File: src/rtl/spi_reg_responder_pkg.sv
// Shared types and frame geometry for the SPI register responder.
package spi_reg_responder_pkg;

  localparam int FRAME_BITS = 16;
  localparam int ADDR_BITS  = 7;
  localparam int DATA_BITS  = 8;
  localparam int RW_BIT     = 15;
  localparam int CNT_W      = 5;

  // Bit-counter values, as SCLK rises seen before the current one
  localparam logic [CNT_W-1:0] CNT_HDR_LAST   = CNT_W'(FRAME_BITS - DATA_BITS - 1);
  localparam logic [CNT_W-1:0] CNT_DATA_FIRST = CNT_W'(FRAME_BITS - DATA_BITS);
  localparam logic [CNT_W-1:0] CNT_FRAME_LAST = CNT_W'(FRAME_BITS - 1);

  typedef logic [ADDR_BITS-1:0] addr_t;
  typedef logic [DATA_BITS-1:0] data_t;

  typedef enum logic [1:0] {
    ST_IDLE,
    ST_ADDR,
    ST_DATA,
    ST_DONE
  } state_e;

endpackage

File: src/rtl/spi_in_sync.sv
// Two-flop synchroniser for SCLK/CS_N/MOSI with edge pulses on the synchronised copies.
module spi_in_sync (
  input  logic i_clock,
  input  logic i_reset,
  input  logic i_sclk,
  input  logic i_cs_n,
  input  logic i_mosi,
  output logic o_sclk_rise,
  output logic o_sclk_fall,
  output logic o_cs_fall,
  output logic o_cs_rise,
  output logic o_mosi_s
);

  // [0],[1] synchroniser, [2] previous synchronised value for edge detection
  logic [2:0] sclk_q;
  logic [2:0] cs_q;
  logic [1:0] mosi_q;

  // CS history resets to "asserted" so a CS already low at reset release
  // never produces a fall; a CS that is high just yields an ignored rise.
  always_ff @(posedge i_clock) begin
    if (i_reset) begin
      sclk_q <= '0;
      cs_q   <= '0;
      mosi_q <= '0;
    end else begin
      sclk_q <= {sclk_q[1:0], i_sclk};
      cs_q   <= {cs_q[1:0], i_cs_n};
      mosi_q <= {mosi_q[0], i_mosi};
    end
  end

  assign o_sclk_rise = sclk_q[1] & ~sclk_q[2];
  assign o_sclk_fall = ~sclk_q[1] & sclk_q[2];
  assign o_cs_fall   = ~cs_q[1] & cs_q[2];
  assign o_cs_rise   = cs_q[1] & ~cs_q[2];
  assign o_mosi_s    = mosi_q[1];

endmodule

File: src/rtl/spi_reg_responder.sv
// SPI mode-0 responder: 16-bit R/W + 7-bit address + 8-bit data frames onto a small register file.
// Optional frame counter output enabled by SPI_REG_RESPONDER_FRAME_CNT_EN.
module spi_reg_responder
  import spi_reg_responder_pkg::*;
#(
  parameter int          REG_DEPTH    = 16,
  parameter logic [6:0]  WHOAMI_ADDR  = 7'h78,
  parameter logic [7:0]  WHOAMI_VALUE = 8'h5A
) (
  input  logic        i_clock,
  input  logic        i_reset,
  input  logic        i_sclk,
  input  logic        i_cs_n,
  input  logic        i_mosi,
  output logic        o_miso,
  output logic        o_miso_oe,
  output logic        o_busy,
  output logic        o_wr_strobe,
  output logic [6:0]  o_wr_addr,
  output logic [7:0]  o_wr_data,
  output logic        o_frame_error
`ifdef SPI_REG_RESPONDER_FRAME_CNT_EN
  ,
  output logic [15:0] o_frame_count
`endif
);

  localparam int    IDX_W   = (REG_DEPTH > 1) ? $clog2(REG_DEPTH) : 1;
  localparam addr_t DEPTH_A = addr_t'(REG_DEPTH);

  logic sclk_rise, sclk_fall, cs_fall, cs_rise, mosi_s;

  spi_in_sync u_sync (
    .i_clock     (i_clock),
    .i_reset     (i_reset),
    .i_sclk      (i_sclk),
    .i_cs_n      (i_cs_n),
    .i_mosi      (i_mosi),
    .o_sclk_rise (sclk_rise),
    .o_sclk_fall (sclk_fall),
    .o_cs_fall   (cs_fall),
    .o_cs_rise   (cs_rise),
    .o_mosi_s    (mosi_s)
  );

  state_e           state_q;
  logic [CNT_W-1:0] bit_cnt_q;
  data_t            rx_q;
  data_t            tx_q;
  logic             rw_q;
  addr_t            addr_q;
  logic             commit_pend_q;
  logic             miso_oe_q;
  logic             busy_q;
  logic             wr_strobe_q;
  addr_t            wr_addr_q;
  data_t            wr_data_q;
  logic             frame_err_q;
  data_t            regs_q [REG_DEPTH];
`ifdef SPI_REG_RESPONDER_FRAME_CNT_EN
  logic [15:0]      frame_cnt_q;
`endif

  // Header as it will stand once the current MOSI bit is shifted in
  data_t hdr_d;
  addr_t hdr_addr_d;
  logic  hdr_rw_d;
  data_t rd_data_d;
  logic  wr_ok_d;

  assign hdr_d      = {rx_q[DATA_BITS-2:0], mosi_s};
  assign hdr_addr_d = hdr_d[ADDR_BITS-1:0];
  assign hdr_rw_d   = hdr_d[RW_BIT-DATA_BITS];

  always_comb begin
    rd_data_d = '0;
    if (hdr_addr_d == WHOAMI_ADDR)
      rd_data_d = WHOAMI_VALUE;
    else if (hdr_addr_d < DEPTH_A)
      rd_data_d = regs_q[hdr_addr_d[IDX_W-1:0]];
  end

  assign wr_ok_d = !rw_q && (addr_q < DEPTH_A) && (addr_q != WHOAMI_ADDR);

  always_ff @(posedge i_clock) begin
    if (i_reset) begin
      state_q       <= ST_IDLE;
      bit_cnt_q     <= '0;
      rx_q          <= '0;
      tx_q          <= '0;
      rw_q          <= 1'b0;
      addr_q        <= '0;
      commit_pend_q <= 1'b0;
      miso_oe_q     <= 1'b0;
      busy_q        <= 1'b0;
      wr_strobe_q   <= 1'b0;
      wr_addr_q     <= '0;
      wr_data_q     <= '0;
      frame_err_q   <= 1'b0;
      for (int i = 0; i < REG_DEPTH; i++) regs_q[i] <= '0;
`ifdef SPI_REG_RESPONDER_FRAME_CNT_EN
      frame_cnt_q   <= '0;
`endif
    end else begin
      wr_strobe_q <= 1'b0;
      frame_err_q <= 1'b0;
      case (state_q)
        ST_IDLE: begin
          if (cs_fall) begin
            state_q   <= ST_ADDR;
            bit_cnt_q <= '0;
            busy_q    <= 1'b1;
          end
        end

        ST_ADDR, ST_DATA: begin
          if (cs_rise) begin
            state_q     <= ST_IDLE;
            busy_q      <= 1'b0;
            miso_oe_q   <= 1'b0;
            frame_err_q <= 1'b1;
          end else if (sclk_rise) begin
            rx_q      <= hdr_d;
            bit_cnt_q <= bit_cnt_q + 1'b1;
            if (state_q == ST_ADDR && bit_cnt_q == CNT_HDR_LAST) begin
              state_q   <= ST_DATA;
              rw_q      <= hdr_rw_d;
              addr_q    <= hdr_addr_d;
              tx_q      <= rd_data_d;
              miso_oe_q <= hdr_rw_d;
            end else if (state_q == ST_DATA && bit_cnt_q == CNT_FRAME_LAST) begin
              state_q       <= ST_DONE;
              commit_pend_q <= 1'b1;
              miso_oe_q     <= 1'b0;
`ifdef SPI_REG_RESPONDER_FRAME_CNT_EN
              frame_cnt_q   <= frame_cnt_q + 16'd1;
`endif
            end
          end else if (sclk_fall && state_q == ST_DATA && bit_cnt_q != CNT_DATA_FIRST) begin
            // The fall right after the 8th rise keeps bit7; the master samples it on rise 9
            tx_q <= {tx_q[DATA_BITS-2:0], 1'b0};
          end
        end

        ST_DONE: begin
          if (commit_pend_q) begin
            commit_pend_q <= 1'b0;
            if (wr_ok_d) begin
              regs_q[addr_q[IDX_W-1:0]] <= rx_q;
              wr_strobe_q <= 1'b1;
              wr_addr_q   <= addr_q;
              wr_data_q   <= rx_q;
            end
          end
          if (cs_rise) begin
            state_q <= ST_IDLE;
            busy_q  <= 1'b0;
          end
        end

        default: begin
          state_q <= ST_IDLE;
          busy_q  <= 1'b0;
        end
      endcase
    end
  end

  assign o_miso        = miso_oe_q & tx_q[DATA_BITS-1];
  assign o_miso_oe     = miso_oe_q;
  assign o_busy        = busy_q;
  assign o_wr_strobe   = wr_strobe_q;
  assign o_wr_addr     = wr_addr_q;
  assign o_wr_data     = wr_data_q;
  assign o_frame_error = frame_err_q;
`ifdef SPI_REG_RESPONDER_FRAME_CNT_EN
  assign o_frame_count = frame_cnt_q;
`endif

endmodule

File: config.mk
export PLATFORM = ihp-sg13g2
export DESIGN_NAME = spi_reg_responder
export DESIGN_NICKNAME = d
export VERILOG_FILES = /design/src/rtl/spi_reg_responder_pkg.sv /design/src/rtl/spi_in_sync.sv /design/src/rtl/spi_reg_responder.sv
export SDC_FILE = /design/constraint.sdc
export NUM_CORES = 1
export LEC_CHECK = 0
export ABC_AREA = 0
export BUFFER_PORTS_ARGS = -buffer_cell sg13g2_buf_2
export CAP_MARGIN = 20
export CORE_ASPECT_RATIO = 1.25
export CORE_MARGIN = 22
export CORE_UTILIZATION = 40
export DETAILED_ROUTE_END_ITERATION = 10
export GPL_ROUTABILITY_DRIVEN = 0
export PLACE_DENSITY = 0.69
export SLEW_MARGIN = 20
export SYNTH_ARGS = -nofsm -noshare
export SYNTH_HDL_FRONTEND = slang
export SYNTH_SLANG_ARGS = --single-unit
File: constraint.sdc
create_clock -name i_clock -period 1.35 [get_ports i_clock]
set_input_delay 0.3375 -clock i_clock [delete_from_list [all_inputs] [get_ports i_clock]]
set_output_delay 0.3375 -clock i_clock [all_outputs]
set_load 0.01 [all_outputs]
Yosys cells after proc, flatten, opt, wreduce, memory -nomap -nowiden

Memories as Yosys holds them, arrays and structs flattened.
Index checks and enable logic that the tools add are counted.
Widths: inputs -> output; s select.

Flip-flop bits (word level): 59
RAM bits: 128
Bits of input ports: 5
Output and inout port bits: 20
Memories kept: 1

$add $sub $neg: 1
Magnitude comparators: 2
Equality and inequality tests: 18
Multiplexer cells: 39
Bitwise gates (word level): 11
Reduce and logical (&&, ||, !) cells: 26

Memories:

| memory | words | width | read ports | clocked after memory_dff | write ports | line                    | RTL |
|---|---|---|---|---|---|---|---|
| regs_q | 16    | 8     | 1          | 0                        | 16          | spi_reg_responder.sv:59 | `data_t regs_q [REG_DEPTH];` |

Operators by type and width:

| cell                | count |
|---|---|
| $mux 8              | 6 |
| $mux 1              | 19 |
| $reduce_and 4->1    | 4 |
| $mux 5              | 3 |
| $lt 7x5->1 const B  | 2 |
| $mux 2              | 6 |
| $ne 2x2->1 const B  | 6 |
| $pmux 5 s2          | 1 |
| $reduce_and 3->1    | 3 |
| $reduce_bool 2->1   | 4 |
| $reduce_or 8->1     | 1 |
| $eq 7x7->1 const B  | 1 |
| $ne 7x7->1 const B  | 1 |
| $logic_and 1x1->1   | 6 |
| $not 1->1           | 6 |
| $pmux 2 s3          | 1 |
| $add 5x1->5 const B | 1 |
| $and 1x1->1         | 5 |
| $eq 5x3->1 const B  | 1 |
| $eq 5x4->1 const B  | 1 |
| $ne 5x4->1 const B  | 1 |
| $reduce_and 5->1    | 1 |
| $eq 2x2->1 const B  | 2 |
| $mux 4              | 1 |
| other kinds (11)    | 14 |

Longest topological paths before layout

Gate-level depths: netlist (run 1).

Depth after elaboration: 10
Depth in mapped cells: 9

Modules after synthesis

A second synthesis (run 1) with hierarchy kept.

Cell total of the unflattened synthesis: 939
Area, all modules: 17269.2 um2

Modules (own cells, without submodules):

| module            | times used | cells each | area an instance (um2) |
|---|---|---|---|
| spi_reg_responder | 1          | 918        | 16761.2 |
| spi_in_sync       | 1          | 21         | 508.0 |

Worst setup path before layout (run 1)

OpenSTA, ideal clock, no wires.

Kind: input to register
From: in i_reset
To: mem regs_q[11][2] (netlist name)
Library setup time: 0.122 ns
Arrival time: 1.144 ns
Required time: 1.228 ns
Path slack: 0.083 ns
Stages on the path: 7
Path buffers: 2
Path through: buf_4 nor4_2 nor2b_2 nand2_2 nor2_1 buf_2 mux2_1

RTL lines:

| what            | line                    | RTL |
|---|---|---|
| start, declared | spi_reg_responder.sv:11 | `input logic i_reset,` |
| end, declared   | spi_reg_responder.sv:59 |  |

==> results.txt, run 1 <==
----------------------------------------------------
[GRT]
  Vias in the first global route ... 6987
  Grt total ovfl ... 0
  First-pass GRT wire length ... 47100 µm
  Antenna violations before repair ... 0
  Total track usage ... 6.43%
  Maximum number of pins on one net before global-route repair ... 17

[Yosys]
  Ranking of synthesized cells by area ... sg13g2_dfrbpq_1 (53%), sg13g2_mux2_1 (9.4%), sg13g2_mux4_1 (8.0%)
  Cell count after synthesis ... 857
  Total standard cell area after synthesis ... 17200 µm²
  Total of flip-flops plus latches after synthesis ... 187
  Warning count from the yosys run ... 1
  Portion of the post-synthesis area used by sequential elements ... 53.2%
  Library cell occupying the most area in the post-synthesis netlist ... sg13g2_dfrbpq_1
  Number of distinct library cells after synthesis ... 36
  Share of the synthesized area in the top cell type ... 53.2%
  Post-Syn Area per Cell ... 20.1 µm²
  Predominant post-synthesis flop cell ... sg13g2_dfrbpq_1

[Placement]
  # port buffers ... 24
  Number of placed instances, taps included ... 1125
  Detailed placement HPWL ... 22600 µm
  Placement-stage cell area ... 19400 µm²

[Clocking]
  CTS Root Buffer Type ... sg13g2_buf_8
  Number of H-tree levels ... 5
  Clk slew on worst S/H paths ... 0.03 ns
  Number of buffers added by the clock tree synthesis step ... 49
  Num Clock Sinks ... 187
  CTS Buffer Depth ... 3
  CTS tree ... built
  Worst skew pair latency ... 0.37 ns

[Flow run]
  Count of max-cap constraint violations ... 0

[Setup path]
  Data arrival time of the critical path ... 1.57 ns
  Minimum setup slack among reg-to-reg paths ... 0.03 ns
  Cell at the slowest stage of the critical path ... sg13g2_nor4_2
  Dominant delay contributor by cell family on the critical path ... simple AND/OR/NAND/NOR gates
  Data required time of the worst path ... 1.60 ns
  Startpoint-to-endpoint class of the critical path ... flip-flop to flip-flop
  Slowest cell delay on critical path ... 0.21 ns
  Max Fanout on Critical Path ... 6
  Crit path cell chain ... nand2_2 > nor4_2 > buf_1 > nand3_1 > buf_4 > or2_2 > buf_8 > mux2_1
  Total buffers and inverters traversed by the critical path ... 3
  CP Capture Type ... flip-flop
  Critical path launch point type ... flip-flop

[Timing]
  Final Max Slew Viols ... 0
  Setup total negative slack ... 0 ns
  Maximum clock frequency ... 757 MHz
  Max-fanout violation count ... 1
  Worst hold margin ... 0.115 ns
  Unrepaired setup endpoints after global routing ... true
  Final period utilization ... 97.8%
  Final hold violations ... 0
  Final-report setup violation count ... 0
  Final worst clock skew ... 0.00978 ns
  Clock period minus final worst setup slack ... 1.32 ns
  Worst max-slew margin expressed relative to the limit ... 89.7%
  Slew at the pin closest to its max-slew limit ... 0.259 ns

[Cells and area]
  Final standard cell area without fillers ... 21200 µm²
  Number of diodes ... 0
  Share of final-layout standard cells stronger than drive strength 1 ... 13.4%
  Synthesis-to-layout area growth ... 22.9%
  Final cell count without fillers ... 1191
  Net total in the final layout ... 1193
  Number of fill cells in the layout ... 2384

[Run status]
  Status ... finished, violations left
  Violations in the final reports ... max-fanout violations

[Power]
  Largest voltage drop on the vdd net ... 0.0141 V
  Post-layout power ... 13.0 mW
  Power per standard cell area ... 616 nW/µm²
  Leakage power ... 1480 nW

[Floorplan]
  Die footprint ... 63300 µm²
  Core Box Area ... 42700 µm²
  Number of rows in the core area ... 61
  Effective utilization at floorplan ... 40.3%
  Horizontal extent of the die ... 230 µm
  Well-tap cell count ... 0
  I/O pin count ... 25
  Y dimension of the die ... 276 µm

[Drt]
  Pre-antenna DRT Iters ... 5
  Routed WL per cell ... 25.6 µm
  Count of nets left with antenna violations after detail routing ... 0
  Routed length on Metal3 ... 12500 µm
  DRC violations left ... 0
  Ratio of routed vias to standard cells ... 5.71
  Sum of routed wire length over all layers ... 30500 µm
  Count of routing violations after the opening detailed-route iteration ... 340
  Total routed wire length on the Metal2 layer ... 17100 µm
  Wire length on Metal4 ... 872 µm
  Total number of vias ... 6804

[Min path]
  Type of the worst min-delay path ... input pin to flip-flop

----------------------------------------------------
[final timing paths]
path / from / end / depth (start not counted)
max reg2reg: state_q[1] / regs_q[15][3] / 8
max: state_q[1] / regs_q[15][3] / 8
min: i_cs_n / u_sync.cs_q[0] / 2
min reg2reg: u_sync.cs_q[0] / u_sync.cs_q[1] / 1
[layout by cell type (no fill, tap or decap), drive strengths merged, types with 36 or more instances in the layout]
cell type,Yosys,final
buf,83,226
tiehi,1,187
dfrbpq,187,187
nor2b,102,102
nand2,101,101
mux2,89,89
nand2b,57,57
o21ai,51,51
a21oi,45,45
mux4,36,36
[synth_stat cells (7+ instances only)]
cell / instances
sg13g2_o21ai_1: 51
sg13g2_buf_2: 15
sg13g2_inv_1: 9
sg13g2_nand3b_1: 7
sg13g2_buf_8: 7
sg13g2_dfrbpq_1: 187
sg13g2_a21oi_1: 45
sg13g2_a221oi_1: 10
sg13g2_nor3_1: 11
sg13g2_nand2_1: 96
sg13g2_mux2_1: 89
sg13g2_and2_1: 9
sg13g2_mux4_1: 36
sg13g2_nand2b_1: 55
sg13g2_nor2b_1: 101
sg13g2_nor2_1: 22
sg13g2_buf_1: 45
sg13g2_buf_4: 14
[repair_timing]
action | CTS | global route
hold buffers | 0 | 0
endpoints found under the setup margin | 1 | 68
gates resized for setup | 1 | 27
pin swaps | 0 | 16
setup buffers | 0 | 13
[logic make-up (layout without fill, tap and decap cells)]
logic type,Yosys count,after routing,synth area share (%)
and+or+nand+nor,340,340,17.4
DFF,187,187,53.2
muxes,125,125,17.4
AOI/OAI and AO/OA,111,111,6.24
buffers and inverters,92,240,5.64
other,1,187,0.0422
xor gates and xnor gates,1,1,0.0843
[cell type report]
type                       count  area (µm²)  area share (%)
timing repair buffer         177        1900            8.98
tie                          187        1360            6.42
multi-input combinational    577        7150            33.8
inverter                       9        49.0           0.232
sequential                   187        9170            43.3
clock inverter                 5        27.2           0.129
clock buffer                  49        1500            7.11
[power by group]
part	internal (mW)	switching [mW]	total (mW)
Clock	3.53	1.75	5.28
Sequential	7.52	0.00508	7.52
Combinational	0.0796	0.147	0.227
Total	11.1	1.91	13.0
[registers in the layout (all words and copies together) (netlist names)]
signal         cells
o_wr_addr          7
rw_q               1
regs_q           128
o_miso_oe          1
u_sync.cs_q        3
bit_cnt_q          5
tx_q               8
o_wr_data          8
o_frame_error      1
state_q            2
o_busy             1
rx_q               8
u_sync.mosi_q      2
u_sync.sclk_q      3
addr_q             7
commit_pend_q      1
o_wr_strobe        1
[per-stage QoR]
| step | util [%] | setup WS (ns) |
|---|---|---|
| CTS | 48.9 | 0.00289 |
| floorplan | - | 0.0834 |
| detailed placement | 45.3 | -0.153 |
| finish | 49.5 | 0.0298 |
| global route | 49.5 | -0.0730 |
| global placement | 45.3 | -0.144 |
[metal layers]
metal | GRT usage, % | share of wire, % | up-vias
Metal5 | 0 | 0 | -
Metal4 | 0.117 | 2.9 | 0
Metal3 | 9.56 | 41 | 129
Metal2 | 16.8 | 56 | 3081
Metal1 | - | - | 3594
[worst reg2reg max path: stages (launching register included)]
cell,delay [ns]
sg13g2_dfrbpq_2,0.19
sg13g2_nand2_2,0.07
sg13g2_nor4_2,0.21
sg13g2_buf_1,0.13
sg13g2_nand3_1,0.08
sg13g2_buf_4,0.10
sg13g2_or2_2,0.18
sg13g2_buf_8,0.11
sg13g2_mux2_1,0.14
Note: power is estimated with default switching activity, not from simulation.
==> run 2, diff against run 1 <==
Settings changed: SYNTH_HIERARCHICAL set to 1.
==> results.txt, run 2 <==
----------------------------------------------------
[Setup path]
  Cell at the slowest stage of the critical path ... sg13g2_or4_1 (was sg13g2_nor4_2)
  R2r worst-path depth ... 9 (was 8)
  RR Endpoint ... regs_q[9][6] (was regs_q[15][3])
  Data required time of the worst path ... 1.59 ns (was 1.60 ns)
  Startpoint of the most critical register-to-register path ... rw_q (was state_q[1])
  Library cell appearing most often on the critical path ... sg13g2_buf_8
  Total buffers and inverters traversed by the critical path ... 4 (was 3)
  Number of cells on the critical path ... 9 (was 8)
  Max Fanout on Critical Path ... 8 (was 6)
  Startpoint-to-endpoint class of the critical path ... flip-flop to flip-flop (unchanged)
  Data arrival time of the critical path ... 1.62 ns (was 1.57 ns)
  Dominant delay contributor by cell family on the critical path ... simple AND/OR/NAND/NOR gates (unchanged)
  Crit path cell chain ... or2_1 > or4_1 > buf_8 > buf_8 > nor3_2 > buf_8 > buf_2 > nand2_1 > o21ai_1 (was nand2_2 > nor4_2 > buf_1 > nand3_1 > buf_4 > or2_2 > buf_8 > mux2_1)
  Critical path launch point type ... flip-flop (unchanged)
  Slowest cell delay on critical path ... 0.27 ns (was 0.21 ns)
  CP Capture Type ... flip-flop (unchanged)
  Minimum setup slack among reg-to-reg paths ... -0.03 ns (was 0.03 ns)

[Yosys]
  Number of distinct library cells after synthesis ... 33 (was 36)
  Cell count after synthesis ... 939 (was 857)
  Leading cell type by number of instances after synthesis ... sg13g2_nand2_1 (was sg13g2_dfrbpq_1)
  Most used standard cells in the synthesized netlist ... sg13g2_nand2_1 (233), sg13g2_dfrbpq_1 (187), sg13g2_o21ai_1 (105) (was sg13g2_dfrbpq_1 (187), sg13g2_nor2b_1 (101), sg13g2_nand2_1 (96))
  Share of the synthesized area in the top cell type ... 53.0% (was 53.2%)
  Warning count from the yosys run ... 4 (was 1)
  Predominant post-synthesis flop cell ... sg13g2_dfrbpq_1 (unchanged)
  Total of flip-flops plus latches after synthesis ... 187 (unchanged)
  Ranking of synthesized cells by area ... sg13g2_dfrbpq_1 (53%), sg13g2_nand2_1 (9.8%), sg13g2_mux4_1 (7.1%) (was sg13g2_dfrbpq_1 (53%), sg13g2_mux2_1 (9.4%), sg13g2_mux4_1 (8.0%))
  Post-Syn Area per Cell ... 18.4 µm² (was 20.1 µm²)
  Library cell occupying the most area in the post-synthesis netlist ... sg13g2_dfrbpq_1 (unchanged)
  Total standard cell area after synthesis ... 17300 µm² (was 17200 µm²)
  Portion of the post-synthesis area used by sequential elements ... 53.0% (was 53.2%)

[Floorplan]
  Effective utilization at floorplan ... 40.3% (about the same)
  Die footprint ... 63500 µm² (was 63300 µm²)
  Core Box Area ... 42800 µm² (was 42700 µm²)
  Number of rows in the core area ... 61 (unchanged)
  Well-tap cell count ... 0 (unchanged)
  I/O pin count ... 25 (unchanged)
  Y dimension of the die ... 276 µm (about the same)
  Horizontal extent of the die ... 230 µm (about the same)

[GRT]
  Total track usage ... 6.74% (was 6.43%)
  Maximum number of pins on one net before global-route repair ... 17 (unchanged)
  First-pass GRT wire length ... 49600 µm (was 47100 µm)
  Vias in the first global route ... 7408 (was 6987)
  Grt total ovfl ... 0 (unchanged)
  Antenna violations before repair ... 0 (unchanged)

[Cells and area]
  Net total in the final layout ... 1291 (was 1193)
  Synthesis-to-layout area growth ... 27.0% (was 22.9%)
  Number of flip-flops in the largest register ... 128 (unchanged)
  Highest-count cells in the layout ignoring fill and taps ... sg13g2_nand2_1 (187), sg13g2_tiehi (187), sg13g2_dfrbpq_1 (185) (was sg13g2_tiehi (187), sg13g2_dfrbpq_1 (184), sg13g2_buf_1 (104))
  Top register by number of flip-flops ... regs_q (unchanged)
  Share of final-layout standard cells stronger than drive strength 1 ... 18.5% (was 13.4%)
  Number of diodes ... 0 (unchanged)
  Final cell count without fillers ... 1289 (was 1191)
  Number of fill cells in the layout ... 2322 (was 2384)

[Clocking]
  CTS tree ... built (unchanged)
  Number of buffers added by the clock tree synthesis step ... 49 (unchanged)
  CTS Root Buffer Type ... sg13g2_buf_8 (unchanged)
  CTS Buffer Depth ... 3 (unchanged)
  Number of H-tree levels ... 5 (unchanged)
  Post-cts hold buffer count ... 0 (unchanged)
  Num Clock Sinks ... 187 (unchanged)
  Clk slew on worst S/H paths ... 0.03 ns (about the same)
  Worst skew pair latency ... 0.38 ns (was 0.37 ns)

[Timing]
  Final worst clock skew ... 0.0114 ns (was 0.00978 ns)
  Max-fanout violation count ... 1 (unchanged)
  Final-report setup violation count ... 1 (was 0)
  Clock period minus final worst setup slack ... 1.38 ns (was 1.32 ns)
  Final hold violations ... 0 (unchanged)
  Maximum clock frequency ... 725 MHz (was 757 MHz)
  Unrepaired setup endpoints after global routing ... true (unchanged)
  Worst Setup Slack, final ... -0.0302 ns (was 0.0298 ns)
  Slew at the pin closest to its max-slew limit ... 0.266 ns (was 0.259 ns)
  Final Max Slew Viols ... 0 (unchanged)
  Worst max-slew margin expressed relative to the limit ... 89.4% (was 89.7%)
  Final period utilization ... 102% (was 97.8%)
  Setup total negative slack ... -0.0302 ns (was 0 ns)

[Placement]
  # port buffers ... 24 (unchanged)
  Setup slack after placement ... -0.0572 ns (was -0.153 ns)
  Detailed placement HPWL ... 23900 µm (was 22600 µm)
  Number of placed instances, taps included ... 1214 (was 1125)

[Power]
  Leakage power ... 1460 nW (was 1480 nW)
  Largest voltage drop on the vdd net ... 0.0154 V (was 0.0141 V)
  Post-layout power ... 13.0 mW (about the same)
  Power per standard cell area ... 594 nW/µm² (was 616 nW/µm²)

[Run status]
  Status ... finished, violations left (unchanged)
  Violations in the final reports ... max-fanout violations, negative setup slack (was max-fanout violations)

[Drt]
  DRC violations left ... 0 (unchanged)
  Sum of routed wire length over all layers ... 32300 µm (was 30500 µm)
  Count of routing violations after the opening detailed-route iteration ... 426 (was 340)
  Ratio of routed vias to standard cells ... 5.66 (was 5.71)
  Count of nets left with antenna violations after detail routing ... 0 (unchanged)
  Total number of vias ... 7297 (was 6804)
  Routed WL per cell ... 25.1 µm (was 25.6 µm)
  Pre-antenna DRT Iters ... 4 (was 5)

[Min path]
  HP Start ... i_mosi (was i_cs_n)
  Type of the worst min-delay path ... input pin to flip-flop (unchanged)
  Hold-critical path depth ... 2 (unchanged)
  Endpoint, Worst Hold ... u_sync/mosi_q[0] (was u_sync.cs_q[0])

[Flow run]
  Count of max-cap constraint violations ... 0 (unchanged)

----------------------------------------------------
run 2: cell count changes after synthesis, sizes merged, moves of 6 or more:
cell | previous run | this run
nor4 | 6 | 15
buf | 83 | 91
nor2b | 102 | 56
inv | 9 | 16
a21oi | 45 | 28
nor2 | 27 | 19
nand2 | 101 | 240
o21ai | 51 | 105
nand3b | 7 | 1
and2 | 9 | 21
nand2b | 57 | 14
mux2 | 89 | 51
run 2: worst max-delay path by stage:
stage,startpoint,end
after global routing,addr_q[4],regs_q[9][6]
after global placement,rx_q[1],tx_q[1]
final,rw_q,regs_q[9][6]
after floorplan,i_reset,regs_q[12][6]
after CTS,u_sync/sclk_q[1],bit_cnt_q[2]
after detailed placement,state_q[0],tx_q[4]
run 2: logic make-up after synthesis:
kind of cell,count (synthesis),share of synthesized area [%]
AND/OR/NAND/NOR,414,20.3
flip-flops,187,53.0
AO/OA/AOI/OAI,145,7.86
buffers and inverters,107,6.18
multiplexers,83,12.4
other,2,0.0841
XOR/XNOR,1,0.0841
run 2: final cells by class:
class                           count  area [µm²]  area share (%)
Clock buffer                       49        1500            6.86
Clock inverter                      5        27.2           0.124
Inverter                           16        88.9           0.405
Multi-Input combinational cell    643        7230            32.9
Sequential cell                   187        9160            41.8
Tie cell                          187        1360            6.19
Timing Repair Buffer              202        2570            11.7
run 2: repair_timing:
item,4_1_cts,5_1_grt
endpoints found under the setup margin,13,135
gates cloned,0,0
setup buffers,0,21
resized for setup,3,109
pin swaps,2,19
run 2: where the power goes:
part | switching, mW | internal (mW) | total, mW
combinational | 0.155 | 0.0646 | 0.220
clock | 1.75 | 3.53 | 5.28
sequential | 0.00554 | 7.52 | 7.52
total | 1.91 | 11.1 | 13.0
run 2: per-stage QoR:
stage               instance area (µm²)  hold WS (ns)  utilization [%]
floorplan                         18600         0.243                -
global placement                  19500         0.253             45.5
detailed placement                19500         0.258             45.5
CTS                               21100        0.0891             49.1
global route                      21900        0.0641             51.2
finish                            21900         0.110             51.2
run 2: per-layer routing:
metal | GRT usage (%) | wire (µm) | up-vias
Metal1 | - | - | 3869
Metal2 | 17.8 | 18500 | 3266
Metal3 | 9.70 | 12600 | 162
Metal4 | 0.281 | 1210 | 0
Metal5 | 0 | 0 | -
